[config.mk]
export PLATFORM = ihp-sg13g2
export DESIGN_NAME = alu_req_arbiter
export DESIGN_NICKNAME = d
export VERILOG_FILES = /design/src/rtl/alu_req_arbiter.sv
export SDC_FILE = /design/constraint.sdc
export NUM_CORES = 1
export LEC_CHECK = 0
export BUFFER_PORTS_ARGS = -buffer_cell sg13g2_buf_1
export CAP_MARGIN = 20
export CELL_PAD_IN_SITES_DETAIL_PLACEMENT = 1
export CELL_PAD_IN_SITES_GLOBAL_PLACEMENT = 1
export CORE_ASPECT_RATIO = 0.75
export CORE_UTILIZATION = 40
export CTS_BUF_LIST = sg13g2_buf_4 sg13g2_buf_8 sg13g2_buf_16
export CTS_CLUSTER_DIAMETER = 30
export DETAILED_ROUTE_END_ITERATION = 16
export PLACE_DENSITY = 0.85
export SETUP_SLACK_MARGIN = 0.2
export SLEW_MARGIN = 10
export SYNTH_ARGS = -nofsm -noshare
export SYNTH_HDL_FRONTEND = slang
export SYNTH_SLANG_ARGS = --single-unit
[constraint.sdc]
create_clock -name i_clk -period 4.1 [get_ports i_clk]
set_clock_uncertainty 0.15 [all_clocks]
set_input_delay 0.205 -clock i_clk [delete_from_list [all_inputs] [get_ports i_clk]]
set_output_delay 0.205 -clock i_clk [all_outputs]
set_load 0.02 [all_outputs]
[src/rtl/alu_req_arbiter.sv]
// alu_req_arbiter: round-robin two-client sequencer for the shared arithmetic unit; define ALU_ARB_FIXED_PRIO_EN for fixed req0 priority.
// Latency: accept -> o_rsp_valid 3 cycles, one operation in flight, best-case issue interval 4 cycles.
// Backpressure: i_rsp_ready low parks the FSM in RESP with both request readies low; nothing is dropped.
module alu_req_arbiter #(
  parameter int BITS = 32
) (
  input  logic            i_clk,
  input  logic            i_reset,
  input  logic            i_req0_valid,
  output logic            o_req0_ready,
  input  logic [BITS-1:0] i_req0_arg_A,
  input  logic [BITS-1:0] i_req0_arg_B,
  input  logic [1:0]      i_req0_op,
  input  logic            i_req1_valid,
  output logic            o_req1_ready,
  input  logic [BITS-1:0] i_req1_arg_A,
  input  logic [BITS-1:0] i_req1_arg_B,
  input  logic [1:0]      i_req1_op,
  output logic [BITS-1:0] o_alu_arg_A,
  output logic [BITS-1:0] o_alu_arg_B,
  output logic [1:0]      o_alu_op,
  input  logic [BITS-1:0] i_alu_result,
  input  logic [3:0]      i_alu_status,
  input  logic [2:0]      i_alu_error,
  output logic            o_rsp_valid,
  input  logic            i_rsp_ready,
  output logic            o_rsp_id,
  output logic [BITS-1:0] o_rsp_result,
  output logic [3:0]      o_rsp_status,
  output logic [2:0]      o_rsp_error,
  output logic            o_busy
);

  localparam logic [1:0] IDLE = 2'd0;
  localparam logic [1:0] EXEC = 2'd1;
  localparam logic [1:0] WAIT = 2'd2;
  localparam logic [1:0] RESP = 2'd3;

  logic [1:0] state;
  logic       grant1;
  logic       accept;
  logic       id_q;

`ifdef ALU_ARB_FIXED_PRIO_EN
  assign grant1 = i_req1_valid & ~i_req0_valid;
`else
  // last_grant remembers the previous winner; a tie goes to the other client
  logic last_grant;

  assign grant1 = i_req1_valid & (~i_req0_valid | ~last_grant);

  always_ff @(posedge i_clk or posedge i_reset) begin
    if (i_reset) begin
      last_grant <= 1'b1;
    end else if (accept) begin
      last_grant <= grant1;
    end
  end
`endif

  assign o_req0_ready = (state == IDLE) & i_req0_valid & ~grant1;
  assign o_req1_ready = (state == IDLE) & grant1;
  assign accept       = o_req0_ready | o_req1_ready;
  assign o_rsp_valid  = (state == RESP);
  assign o_busy       = (state != IDLE);

  // WAIT is the one cycle where registered result/status and the operand-driven errors line up
  always_ff @(posedge i_clk or posedge i_reset) begin
    if (i_reset) begin
      state        <= IDLE;
      id_q         <= 1'b0;
      o_alu_arg_A  <= '0;
      o_alu_arg_B  <= '0;
      o_alu_op     <= 2'b00;
      o_rsp_id     <= 1'b0;
      o_rsp_result <= '0;
      o_rsp_status <= 4'b0000;
      o_rsp_error  <= 3'b000;
    end else begin
      case (state)
        IDLE: begin
          if (accept) begin
            state       <= EXEC;
            id_q        <= grant1;
            o_alu_arg_A <= grant1 ? i_req1_arg_A : i_req0_arg_A;
            o_alu_arg_B <= grant1 ? i_req1_arg_B : i_req0_arg_B;
            o_alu_op    <= grant1 ? i_req1_op : i_req0_op;
          end
        end
        EXEC: state <= WAIT;
        WAIT: begin
          state        <= RESP;
          o_rsp_id     <= id_q;
          o_rsp_result <= i_alu_result;
          o_rsp_status <= i_alu_status;
          o_rsp_error  <= i_alu_error;
        end
        RESP: begin
          if (i_rsp_ready) begin
            state <= IDLE;
          end
        end
        default: state <= IDLE;
      endcase
    end
  end

endmodule

# Word-level counts from Yosys, hierarchy flattened
# Cells that the tools add are included.
totals:
  reg_bits: 110
  elab_cells: 34
op_classes:
  eq_ne: 5
  n_mux: 6
  n_bitwise: 9
  reduce_logical: 4
op_table:
  columns: ["cell", "count"]
  rows:
  - ["$mux W32", 2]
  - ["$pmux W2 S4", 1]
  - ["$mux W2", 3]
  - ["$and A1 B1 Y1", 4]
  - ["$eq A2 B2 Y1 const B", 2]
  - ["$reduce_and A2 Y1", 2]
  - ["$not A1 Y1", 3]
  - ["$eq A2 B1 Y1 const B", 1]
  - ["$logic_not A2 Y1", 1]
  - ["$ne A2 B1 Y1 const B", 1]
  - ["$ne A2 B2 Y1 const B", 1]
  - ["$or A1 B1 Y1", 2]
  - ["$reduce_bool A2 Y1", 1]

# Depth between registers and ports, before layout
# Gate-level depths: netlist (run 1).
depth:
  ltp_word: 8
  mapped_depth: 7
  mapped_depth_nobuf: 4

# Worst setup path after synthesis (run 1)
# OpenSTA, ideal clock, no wires.
synth_path:
  path_type: "input-to-output"
  from: "in i_req1_valid"
  to: "out o_req0_ready"
  t_arrival_ps: 722
  required_time_ps: 3745
  slack_ps: 3023
  stages: 5
  cell_sequence: "buf_8 -> nand2_2 -> buf_4 -> buf_4 -> nor2b_1"
synth_via:
  elab_chain_cells: 3
synth_lines:
  columns: ["element", "line", "source"]
  rows:
  - ["start, declared", "14", "input logic i_req1_valid,"]
  - ["$and A1 B1 Y1", "50", "assign grant1 = i_req1_valid & (~i_req0_valid | ~last_grant);"]
  - ["$not A1 Y1", "61", "assign o_req0_ready = (state == IDLE) & i_req0_valid & ~grant1;"]
  - ["$and A1 B1 Y1", "61", null]
  - ["end, declared", "10", "output logic o_req0_ready,"]
# No other way between the ends.

# Worst setup path in the final report (run 1)
layout_path:
  from: "reg state[0]"
  to: "reg o_alu_arg_B[10]"
layout_via:
  elab_chain_cells: 5
  word_cells_on_any_way: 6
  cone_classes: "bitwise (4); reduce/logical (2)"
layout_lines:
  columns: ["element", "line", "source"]
  rows:
  - ["start, declared", "39", "logic [1:0] state;"]
  - ["start signal, assigned", "70", "state <= IDLE;"]
  - ["start signal, assigned", "83", "state <= EXEC;"]
  - ["start signal, assigned", "90", "EXEC: state <= WAIT;"]
  - ["$logic_not A2 Y1 *", "61, 62, 80", null]
  - ["$and A1 B1 Y1 (2 in a row)", "61", null]
  - ["$or A1 B1 Y1", "63", "assign accept = o_req0_ready | o_req1_ready;"]
  - ["$reduce_and A2 Y1 (no line) *", null, null]
  - ["end signal, assigned", "86", "o_alu_arg_B <= grant1 ? i_req1_arg_B : i_req0_arg_B;"]
  - ["end, declared", "20", "output logic [BITS-1:0] o_alu_arg_B,"]
# Mark *: on every way between the ends. The rest lies on a longest branch, timed or not.
# A chain may end at the register's enable or synchronous reset.

==> metrics.md, run 1 <==
| Metric | Value |
|---|---|
| Initial antenna violation count | `0` |
| Detail Route Antenna Nets | `0` |
| Clk buf depth | `2` |
| CTS H-tree lvls | `4` |
| DRT Metal2 WL | `21.0 mm` |
| Compound-Gate Fraction of Synth Area | `12.4%` |
| Post-synth top area share | `54.0%` |
| Tcrit/Tclk final | `59.1%` |
| Largest net degree at the start of global routing | `17` |
| Clock Pin Slew Worst Setup and Hold Paths | `30 ps` |
| Nets | `1,186` |
| Worst-Margin Slew | `256 ps` |
| I/O pin total | `286` |
| First-pass GRT wire length | `54.4 mm` |
| Layout cell share with drive strength beyond 1 | `2.67%` |
| Most frequent cells in the layout | `buf_1 (386), dlygate4sd3_1 (150), dfrbpq_1 (110), nand4_1 (96), o21ai_1 (66)` |
| Unrepaired setup endpoints after global routing | `no` |
| WS Path Type | `flop to flop` |
| Leakage power total | `570 nW` |
| Worst-path fanout max | `8` |
| Top area cells in the synthesized netlist | `dfrbpq_1 (54%), nand4_1 (10%), mux2_1 (7.3%)` |
| CP Capture Type | `flop` |
| Placer Congestion | `0.597` |
| DIE AREA | `37,300 sq um` |
| Largest family of logic cells by synthesized area | `simple AND/OR/NAND/NOR gates` |
| Final Util | `63.1%` |
| CTS tree | `built` |
| Core Area | `24,100 sq um` |
| Mux contribution to synthesized area | `7.28%` |
| Routed via count | `6,528` |
| Status | `complete, but fails checks` |
| Insertion delay to the later sink of the worst-skew pair | `290 ps` |
| Rows | `35` |
| Die Y | `172 um` |
| Chip Width | `217 um` |
| Fin cells | `1,010` |
| DRC | `0` |
| Xor/xnor share of the synthesized area | `0%` |
| DP Wirelength | `25.6 mm` |
| Vias in the first global route | `6,724` |
| Max_slew headroom | `89.8%` |
| WL/cell | `36.5 um` |
| Failing checks | `fanout limit` |
| Dominant synthesized flop cell | `dfrbpq_1` |
| Achievable Freq | `412 MHz` |
| Synth area leader | `dfrbpq_1` |
| GRT overflow | `0` |
| Worst VDD drop | `5020 uV` |
| Distinct cell type count after synthesis | `24` |
| Clock sink count | `110` |
| Synthesized area per cell | `19.3 sq um` |
| Hold Fails Final Rpt | `0` |
| Simple-gate share of the synthesized area | `17.7%` |
| Cts repair resizes | `0` |
| GRT Util Overall | `13.1%` |
| Fin crit period | `2420 ps` |
| Vias per inst | `6.46` |
| Worst Hold Class | `input port to flop` |
| Routed wl Metal4 | `2.08 mm` |
| # Taps | `0` |
| CP arrival | `2450 ps` |
| Post-Synthesis Cells | `517` |
| Power per Cell Area | `337 nW/um^2` |
| Max-cap check violation count | `0` |
| Crit start category | `flop` |
| DP Area | `12,000 sq um` |
| Max-fanout violation count | `1` |
| Final setup vio count | `0` |
| Yosys warnings | `1` |
| Metal3 wire len | `13.8 mm` |
| Area growth from synthesis to layout | `52.3%` |
| Placed cells | `841` |
| Cts hold-fix bufs | `150` |
| Worst Path Required | `4130 ps` |
| Final Cell Area | `15,200 sq um` |
| Antenna diodes | `0` |
| DR iter-0 viols | `538` |
| Sequential-to-total area share from yosys stat | `54.0%` |
| Setup Fix Bufs, Post-CTS | `0` |
| Fin Setup TNS | `0 ps` |
| Total wire length | `36.9 mm` |
| Slew Limit Fails | `0` |
| Post-Syn Nets | `693` |
| Synthesized cell area | `9970 sq um` |
| Root buf cell | `buf_8` |
| Count of input and output buffers | `285` |
| Starting Density | `41.4%` |
| Clock buffer count from CTS | `17` |
| Most common cell after layout, fill and taps aside | `buf_1` |
| #FFs+latches synth | `110` |
| DR pass1 iterations | `5` |
-- per-stage QoR --
| step | worst slack (ps) | power, mW | hold slack, ps |
|---|---|---|---|
| finish | 1680 | 5.12 | 9.92 |
| global route | 1590 | 5.34 | 14.9 |
| floorplan | 1650 | 3.33 | 129 |
| CTS | 1790 | 5.05 | 0.268 |
| detailed placement | 2160 | 3.82 | 124 |
| global placement | 2300 | 3.75 | 125 |
-- cell type report --
class / instances / area (sq um)
Clock buffer: 17 / 749
Inverter: 6 / 52.6
Sequential cell: 110 / 5390
Clock inverter: 2 / 10.9
Multi-Input combinational cell: 338 / 3730
Timing Repair Buffer: 537 / 5260
Fill cell: 1569 / 8880
-- where the power goes --
group	internal, mW	total (mW)	switching [mW]
Combinational	0.834	1.85	1.01
Sequential	2.16	2.38	0.212
Clock	0.586	0.901	0.315
Total	3.58	5.12	1.54
-- state kept, by name, summed over array words and instances, names as in the netlist --
register and count:
o_rsp_error 3, last_grant 1, o_rsp_status 4, o_rsp_id 1
id_q 1, o_rsp_result 32, o_alu_arg_B 32, o_alu_op 2
o_alu_arg_A 32, state 2
-- cell usage after synthesis (2+ instances only) --
cell,n
buf_1,9
nand3_1,48
dfrbpq_1,110
nor2b_1,2
inv_1,3
buf_2,32
a21oi_1,39
mux2_1,40
a221oi_1,18
o21ai_1,66
buf_4,8
nand4_1,96
and2_1,19
buf_8,14
a21o_1,2
nor2_2,3
-- final timing paths --
path | start | to | slack, ps | cells after the start
setup / recovery | state[0] | o_alu_arg_B[10] | 1680 | 11
hold / removal | i_req0_arg_B[4] | o_alu_arg_B[4] | 10 | 3
setup reg to reg | state[0] | o_alu_arg_B[10] | 1680 | 11
hold reg to reg | o_alu_arg_A[20] | o_alu_arg_A[20] | 130 | 2
max in group asynchronous | i_reset | o_alu_arg_A[5] | 2930 | 5
min in group asynchronous | i_reset | o_rsp_result[23] | 120 | 2
-- critical path: stages, from the launching register on --
cell           delay (ps)
dfrbpq_1              210
nor2_2                200
inv_8                  70
buf_2                 140
buf_1                 180
buf_1                 180
buf_1                 190
buf_1                 160
buf_1                 180
o21ai_1               140
nand3_1               100
dlygate4sd3_1         420
-- cell families after synthesis --
logic type             count (synthesis)
AO/OA/AOI/OAI                        125
AND/OR/NAND/NOR                      173
multiplexers                          40
flip-flops                           110
buffers and inverters                 69
-- routing by layer --
layer	track usage [%]	up-vias	part of all wire [%]
Metal4	1.19	3	5.6
Metal2	37.2	3221	57
Metal5	0	-	0.052
Metal1	-	3045	-
Metal3	16.8	259	37
Note: power is estimated with default switching activity, not from simulation.
==> run 2: changes to the inputs <==
- CORE_UTILIZATION: 40 -> 37
- PLACE_DENSITY: 0.85 -> 0.79
- clock period: 4.1 -> 2.3 ns (I/O delays scaled with it)
==> metrics.md, run 2 (synthesis results as in run 1) <==
| Metric | Value |
|---|---|
| Status | `complete, but fails checks (unchanged)` |
| Failing checks | `fanout limit (unchanged)` |
| Die Y | `177 um (was 172 um)` |
| DIE AREA | `39,800 sq um (was 37,300 sq um)` |
| WS Path Type | `flop to flop (unchanged)` |
| Clock Pin Slew Worst Setup and Hold Paths | `30 ps (about the same)` |
| Root buf cell | `buf_8 (unchanged)` |
| GRT Util Overall | `12.0% (was 13.1%)` |
| Slew Limit Fails | `0 (unchanged)` |
| Crit path cell chain | `nor2_2 > buf_1 > buf_1 > buf_1 > buf_1 > nand4_1 > nand3_1 > dlygate4sd3_1 (was nor2_2 > inv_8 > buf_2 > buf_1 > buf_1 > buf_1 > buf_1 > buf_1 > o21ai_1 > nand3_1 > dlygate4sd3_1)` |
| Total wire length | `36.4 mm (was 36.9 mm)` |
| Tcrit/Tclk final | `88.7% (was 59.1%)` |
| Max stage delay cell, worst path | `dlygate4sd3_1 (unchanged)` |
| Core Area | `26,500 sq um (was 24,100 sq um)` |
| # Taps | `0 (unchanged)` |
| Vias per inst | `6.25 (was 6.46)` |
| I/O pin total | `286 (unchanged)` |
| Setup WS pre-CTS | `693 ps (was 2160 ps)` |
| CTS H-tree lvls | `4 (unchanged)` |
| Insertion delay to the later sink of the worst-skew pair | `300 ps (was 290 ps)` |
| Worst-Margin Slew | `248 ps (was 256 ps)` |
| Initial antenna violation count | `0 (unchanged)` |
| Layout cell share with drive strength beyond 1 | `3.57% (was 2.67%)` |
| Placed cells | `845 (was 841)` |
| DP Wirelength | `25.5 mm (was 25.6 mm)` |
| Worst VDD drop | `7790 uV (was 5020 uV)` |
| Design Power | `9.31 mW (was 5.12 mW)` |
| Worst Hold Class | `input port to flop (unchanged)` |
| CP arrival | `2070 ps (was 2450 ps)` |
| DRC | `0 (unchanged)` |
| Max-fanout violation count | `1 (unchanged)` |
| Delay of the slowest critical-path stage | `380 ps (was 420 ps)` |
| Clock buffer count from CTS | `17 (unchanged)` |
| CP Capture Type | `flop (unchanged)` |
| DR pass1 iterations | `5 (unchanged)` |
| Clock sink count | `110 (unchanged)` |
| Unrepaired setup endpoints after global routing | `no (unchanged)` |
| Max-cap check violation count | `0 (unchanged)` |
| Starting Density | `37.7% (was 41.4%)` |
| Worst-path fanout max | `8 (unchanged)` |
| First-pass GRT wire length | `53.6 mm (was 54.4 mm)` |
| Fin cells | `1,035 (was 1,010)` |
| Detail Route Antenna Nets | `0 (unchanged)` |
| Most frequent cells in the layout | `buf_1 (381), dlygate4sd3_1 (171), dfrbpq_1 (110), nand4_1 (96), o21ai_1 (66) (was buf_1 (386), dlygate4sd3_1 (150), dfrbpq_1 (110), nand4_1 (96), o21ai_1 (66))` |
| CTS tree | `built (unchanged)` |
| Rows | `37 (was 35)` |
| Most common cell after layout, fill and taps aside | `buf_1 (unchanged)` |
| WL/cell | `35.2 um (was 36.5 um)` |
| Fin crit period | `2040 ps (was 2420 ps)` |
| Placer Congestion | `0.599 (was 0.597)` |
| Nets | `1,211 (was 1,186)` |
| Setup Fix Bufs, Post-CTS | `0 (unchanged)` |
| GRT overflow | `0 (unchanged)` |
| Routed wl Metal4 | `1.32 mm (was 2.08 mm)` |
| Final setup vio count | `0 (unchanged)` |
| Antenna diodes | `0 (unchanged)` |
| Power per Cell Area | `598 nW/um^2 (was 337 nW/um^2)` |
| Worst Path Required | `2330 ps (was 4130 ps)` |
| Area growth from synthesis to layout | `56.3% (was 52.3%)` |
| DR iter-0 viols | `586 (was 538)` |
| DRT Metal2 WL | `21.6 mm (was 21.0 mm)` |
| Crit start category | `flop (unchanged)` |
| Cell mode on critical path | `buf_1 (unchanged)` |
| Fin Setup TNS | `0 ps (unchanged)` |
| Chip Width | `225 um (was 217 um)` |
| Final setup margin | `261 ps (was 1680 ps)` |
| Count of input and output buffers | `285 (unchanged)` |
| Clk buf depth | `2 (unchanged)` |
| Hold Fails Final Rpt | `0 (unchanged)` |
| Metal3 wire len | `13.5 mm (was 13.8 mm)` |
| Leakage power total | `705 nW (was 570 nW)` |
| Max_slew headroom | `90.1% (was 89.8%)` |
| Largest net degree at the start of global routing | `17 (unchanged)` |
| Routed via count | `6,465 (was 6,528)` |
| Worst hold slack | `27.3 ps (was 9.92 ps)` |
| Largest regs | `o_alu_arg_A (32), o_alu_arg_B (32), o_rsp_result (32) (unchanged)` |
| Vias in the first global route | `6,711 (was 6,724)` |
| Achievable Freq | `490 MHz (was 412 MHz)` |
## run 2: cell types whose count changed in the layout (fill, tap and decap cells not counted), sizes merged
| cell | delta |
|---|---|
| buf | +4 |
| dlygate4sd3 | +21 |
## run 2: cell type report
| type | count | area, sq um |
|---|---|---|
| clock buffer | 17 | 749 |
| multi-input combinational | 338 | 3730 |
| clock inverter | 2 | 10.9 |
| fill | 1721 | 10900 |
| sequential | 110 | 5390 |
| inverter | 6 | 54.4 |
| timing repair buffer | 562 | 5650 |
## run 2: final timing paths
kind                                  startpoint  slack [ps]  cells after the start                to
worst max register to register          state[0]         260                      8    o_alu_arg_B[5]
worst min register to register   o_alu_arg_A[21]         160                      2   o_alu_arg_A[21]
min in group asynchronous                i_reset          80                      3  o_rsp_result[23]
worst max-delay path                    state[0]         260                      8    o_alu_arg_B[5]
worst min-delay path            i_req1_arg_A[27]          30                      4   o_alu_arg_A[27]
max in group asynchronous                i_reset        1320                      5   o_alu_arg_B[19]
## run 2: routing by layer
metal / vias up / global-route usage [%] / share of wire [%]
Metal2: 3190 / 34.4 / 59
Metal3: 185 / 15.5 / 37
Metal5: - / 0 / 0.099
Metal4: 4 / 0.452 / 3.6
Metal1: 3086 / - / -
## run 2: what timing repair did
action | CTS | global route
setup endpoints to repair | 0 | 11
gates resized for setup | 0 | 7
hold buffers | 171 | 0
hold endpoints to repair | 107 | 0
## run 2: where the power goes
group	internal (mW)	switching (mW)
clock	1.04	0.548
sequential	3.86	0.374
combinational	1.66	1.83
## run 2: critical path, delay by kind of cell, from the launching register on
kind          cells  cell delay (ps)
simple gates      3              420
flops             1              220
buf+inv           5             1130
## run 2: stage by stage
step	util (%)	cell area (sq um)
floorplan	-	9970
detailed placement	45.4	12000
CTS	58.8	15600
global route	58.9	15600
finish	58.9	15600
global placement	45.4	12000
==> run 3: changes to the inputs <==
- CORE_UTILIZATION: 37 -> 30
- PLACE_DENSITY: 0.79 -> 0.66
==> metrics.md, run 3 (synthesis results as in run 1) <==
| Metric | Value |
|---|---|
| Placer Congestion | `0.598 (was 0.599)` |
| Total wire length | `34.7 mm (was 36.4 mm)` |
| Nets | `1,211 (unchanged)` |
| Vias per inst | `6.07 (was 6.25)` |
| Fin Setup TNS | `0 ps (unchanged)` |
| Achievable Freq | `514 MHz (was 490 MHz)` |
| # Taps | `0 (unchanged)` |
| CP Capture Type | `flop (unchanged)` |
| Routed wl Metal4 | `867 um (was 1.32 mm)` |
| Tcrit/Tclk final | `84.6% (was 88.7%)` |
| Count of input and output buffers | `285 (unchanged)` |
| Final setup vio count | `0 (unchanged)` |
| Chip Width | `246 um (was 225 um)` |
| Global routing usage on Metal4 | `0.237% (was 0.452%)` |
| Crit start category | `flop (unchanged)` |
| Clock sink count | `110 (unchanged)` |
| Leakage power total | `1090 nW (was 705 nW)` |
| Top Usage Layer GRT | `Metal2 (unchanged)` |
| Reg2reg path depth | `7 (was 8)` |
| Largest net degree at the start of global routing | `17 (unchanged)` |
| Worst Path Required | `2330 ps (about the same)` |
| Top delay family on crit path | `buffers and inverters (unchanged)` |
| Worst-path fanout max | `8 (unchanged)` |
| Hold Path Cell Cnt | `4 (unchanged)` |
| GRT Util Overall | `9.62% (was 12.0%)` |
| Slew Limit Fails | `0 (unchanged)` |
| Design Power | `9.23 mW (was 9.31 mW)` |
| DIE AREA | `47,400 sq um (was 39,800 sq um)` |
| Antenna diodes | `0 (unchanged)` |
| Failing checks | `fanout limit (unchanged)` |
| First-pass GRT wire length | `52.1 mm (was 53.6 mm)` |
| DRT Metal2 WL | `18.9 mm (was 21.6 mm)` |
| Most frequent cells in the layout | `buf_1 (390), dlygate4sd3_1 (169), dfrbpq_1 (110), nand4_1 (96), o21ai_1 (66) (was buf_1 (381), dlygate4sd3_1 (171), dfrbpq_1 (110), nand4_1 (96), o21ai_1 (66))` |
| Max_slew headroom | `89.8% (was 90.1%)` |
| Crit path cell chain | `nor2_2 > buf_1 > buf_1 > buf_1 > nand4_1 > nand3_1 > dlygate4sd3_1 (was nor2_2 > buf_1 > buf_1 > buf_1 > buf_1 > nand4_1 > nand3_1 > dlygate4sd3_1)` |
| Die Y | `193 um (was 177 um)` |
| Critical path depth | `7 (was 8)` |
| Worst Hold Class | `input port to flop (unchanged)` |
| DRC | `0 (unchanged)` |
| Initial antenna violation count | `0 (unchanged)` |
| Insertion delay to the later sink of the worst-skew pair | `290 ps (was 300 ps)` |
| Clk buf depth | `2 (unchanged)` |
| WP buf/inv | `4 (was 5)` |
| Register-to-Register Setup Slack | `350 ps (was 260 ps)` |
| Max-fanout violation count | `1 (unchanged)` |
| Rows | `41 (was 37)` |
| Most common cell after layout, fill and taps aside | `buf_1 (unchanged)` |
| Max stage delay cell, worst path | `dlygate4sd3_1 (unchanged)` |
| Largest regs | `o_alu_arg_A (32), o_alu_arg_B (32), o_rsp_result (32) (unchanged)` |
| Vias in the first global route | `6,915 (was 6,711)` |
| Status | `complete, but fails checks (unchanged)` |
| DR pass1 iterations | `4 (was 5)` |
| Delay of the slowest critical-path stage | `380 ps (about the same)` |
| DR iter-0 viols | `401 (was 586)` |
| Unrepaired setup endpoints after global routing | `no (unchanged)` |
| Worst VDD drop | `7590 uV (was 7790 uV)` |
| WL/cell | `33.5 um (was 35.2 um)` |
| WS Path Type | `flop to flop (unchanged)` |
| # fillers | `2,220 (was 1,721)` |
| GRT overflow | `0 (unchanged)` |
| Layout cell share with drive strength beyond 1 | `2.90% (was 3.57%)` |
| Core Area | `32,600 sq um (was 26,500 sq um)` |
| Metal3 usage in global routing | `14.8% (was 15.5%)` |
| Routed via count | `6,279 (was 6,465)` |
| Setup Fix Bufs, Post-CTS | `0 (unchanged)` |
| CTS tree | `built (unchanged)` |
| Fin crit period | `1950 ps (was 2040 ps)` |
| Detail Route Antenna Nets | `0 (unchanged)` |
| Area growth from synthesis to layout | `55.9% (was 56.3%)` |
| Worst-Margin Slew | `255 ps (was 248 ps)` |
| Metal2 Track Usage GR | `24.7% (was 34.4%)` |
| Max-cap check violation count | `0 (unchanged)` |
| CTS H-tree lvls | `4 (unchanged)` |
| Root buf cell | `buf_8 (unchanged)` |
| Starting Density | `30.6% (was 37.7%)` |
| Power per Cell Area | `594 nW/um^2 (was 598 nW/um^2)` |
| Hold Fails Final Rpt | `0 (unchanged)` |
| DP Wirelength | `25.6 mm (was 25.5 mm)` |
| Clock buffer count from CTS | `17 (unchanged)` |
| CP arrival | `1980 ps (was 2070 ps)` |
| Cell mode on critical path | `buf_1 (unchanged)` |
| I/O pin total | `286 (unchanged)` |
| Clock Pin Slew Worst Setup and Hold Paths | `30 ps (about the same)` |
| Metal3 wire len | `14.9 mm (was 13.5 mm)` |
## run 3: cell count changes in the layout (fill, tap and decap cells not counted), sizes merged
cell,delta
buf,+2
dlygate4sd3,-2
## run 3: repair_timing
action	CTS	global route
resized for setup	0	0
hold endpoints to repair	108	0
hold buffers	169	0
## run 3: stage by stage
step | worst slack [ps] | instance area [sq um] | utilization, % | std cells | hold slack, ps
finish | 355 | 15500 | 47.7 | 1035 | 21.6
global route | 263 | 15500 | 47.7 | 1035 | 13.3
CTS | 406 | 15500 | 47.7 | 1035 | 5.22
detailed placement | 769 | 12000 | 36.9 | 847 | 131
global placement | 786 | 12000 | 36.9 | 847 | 124
floorplan | 864 | 9970 | - | 517 | 38.8
## run 3: cell type report
type                       count  area [sq um]  area share (%)
timing repair buffer         562          5620            36.1
sequential                   110          5390            34.7
multi-input combinational    338          3730            24.0
clock buffer                  17           749            4.82
inverter                       6          54.4           0.350
clock inverter                 2          10.9          0.0700
## run 3: power breakdown
| part | internal [mW] | switching, mW |
|---|---|---|
| logic | 1.67 | 1.79 |
| clock network | 1.04 | 0.544 |
| registers | 3.86 | 0.329 |
| total | 6.57 | 2.66 |
## run 3: metal layers
metal,up-vias,part of all wire [%]
Metal3,135,43
Metal4,4,2.5
Metal5,-,0.061
Metal2,3054,54
Metal1,3086,-
## run 3: worst min-delay path, stage by stage
cell and delay [ps]:
buf_1 50, and2_1 90, a221oi_1 80, a21oi_1 70
## run 3: final timing paths
kind,from,endpoint
setup / recovery,state[0],o_alu_arg_B[10]
hold / removal,i_req1_arg_B[31],o_alu_arg_B[31]
setup reg to reg,state[0],o_alu_arg_B[10]
hold reg to reg,o_alu_arg_B[31],o_alu_arg_B[31]
max in group asynchronous,i_reset,o_rsp_result[6]
min in group asynchronous,i_reset,o_alu_arg_B[3]
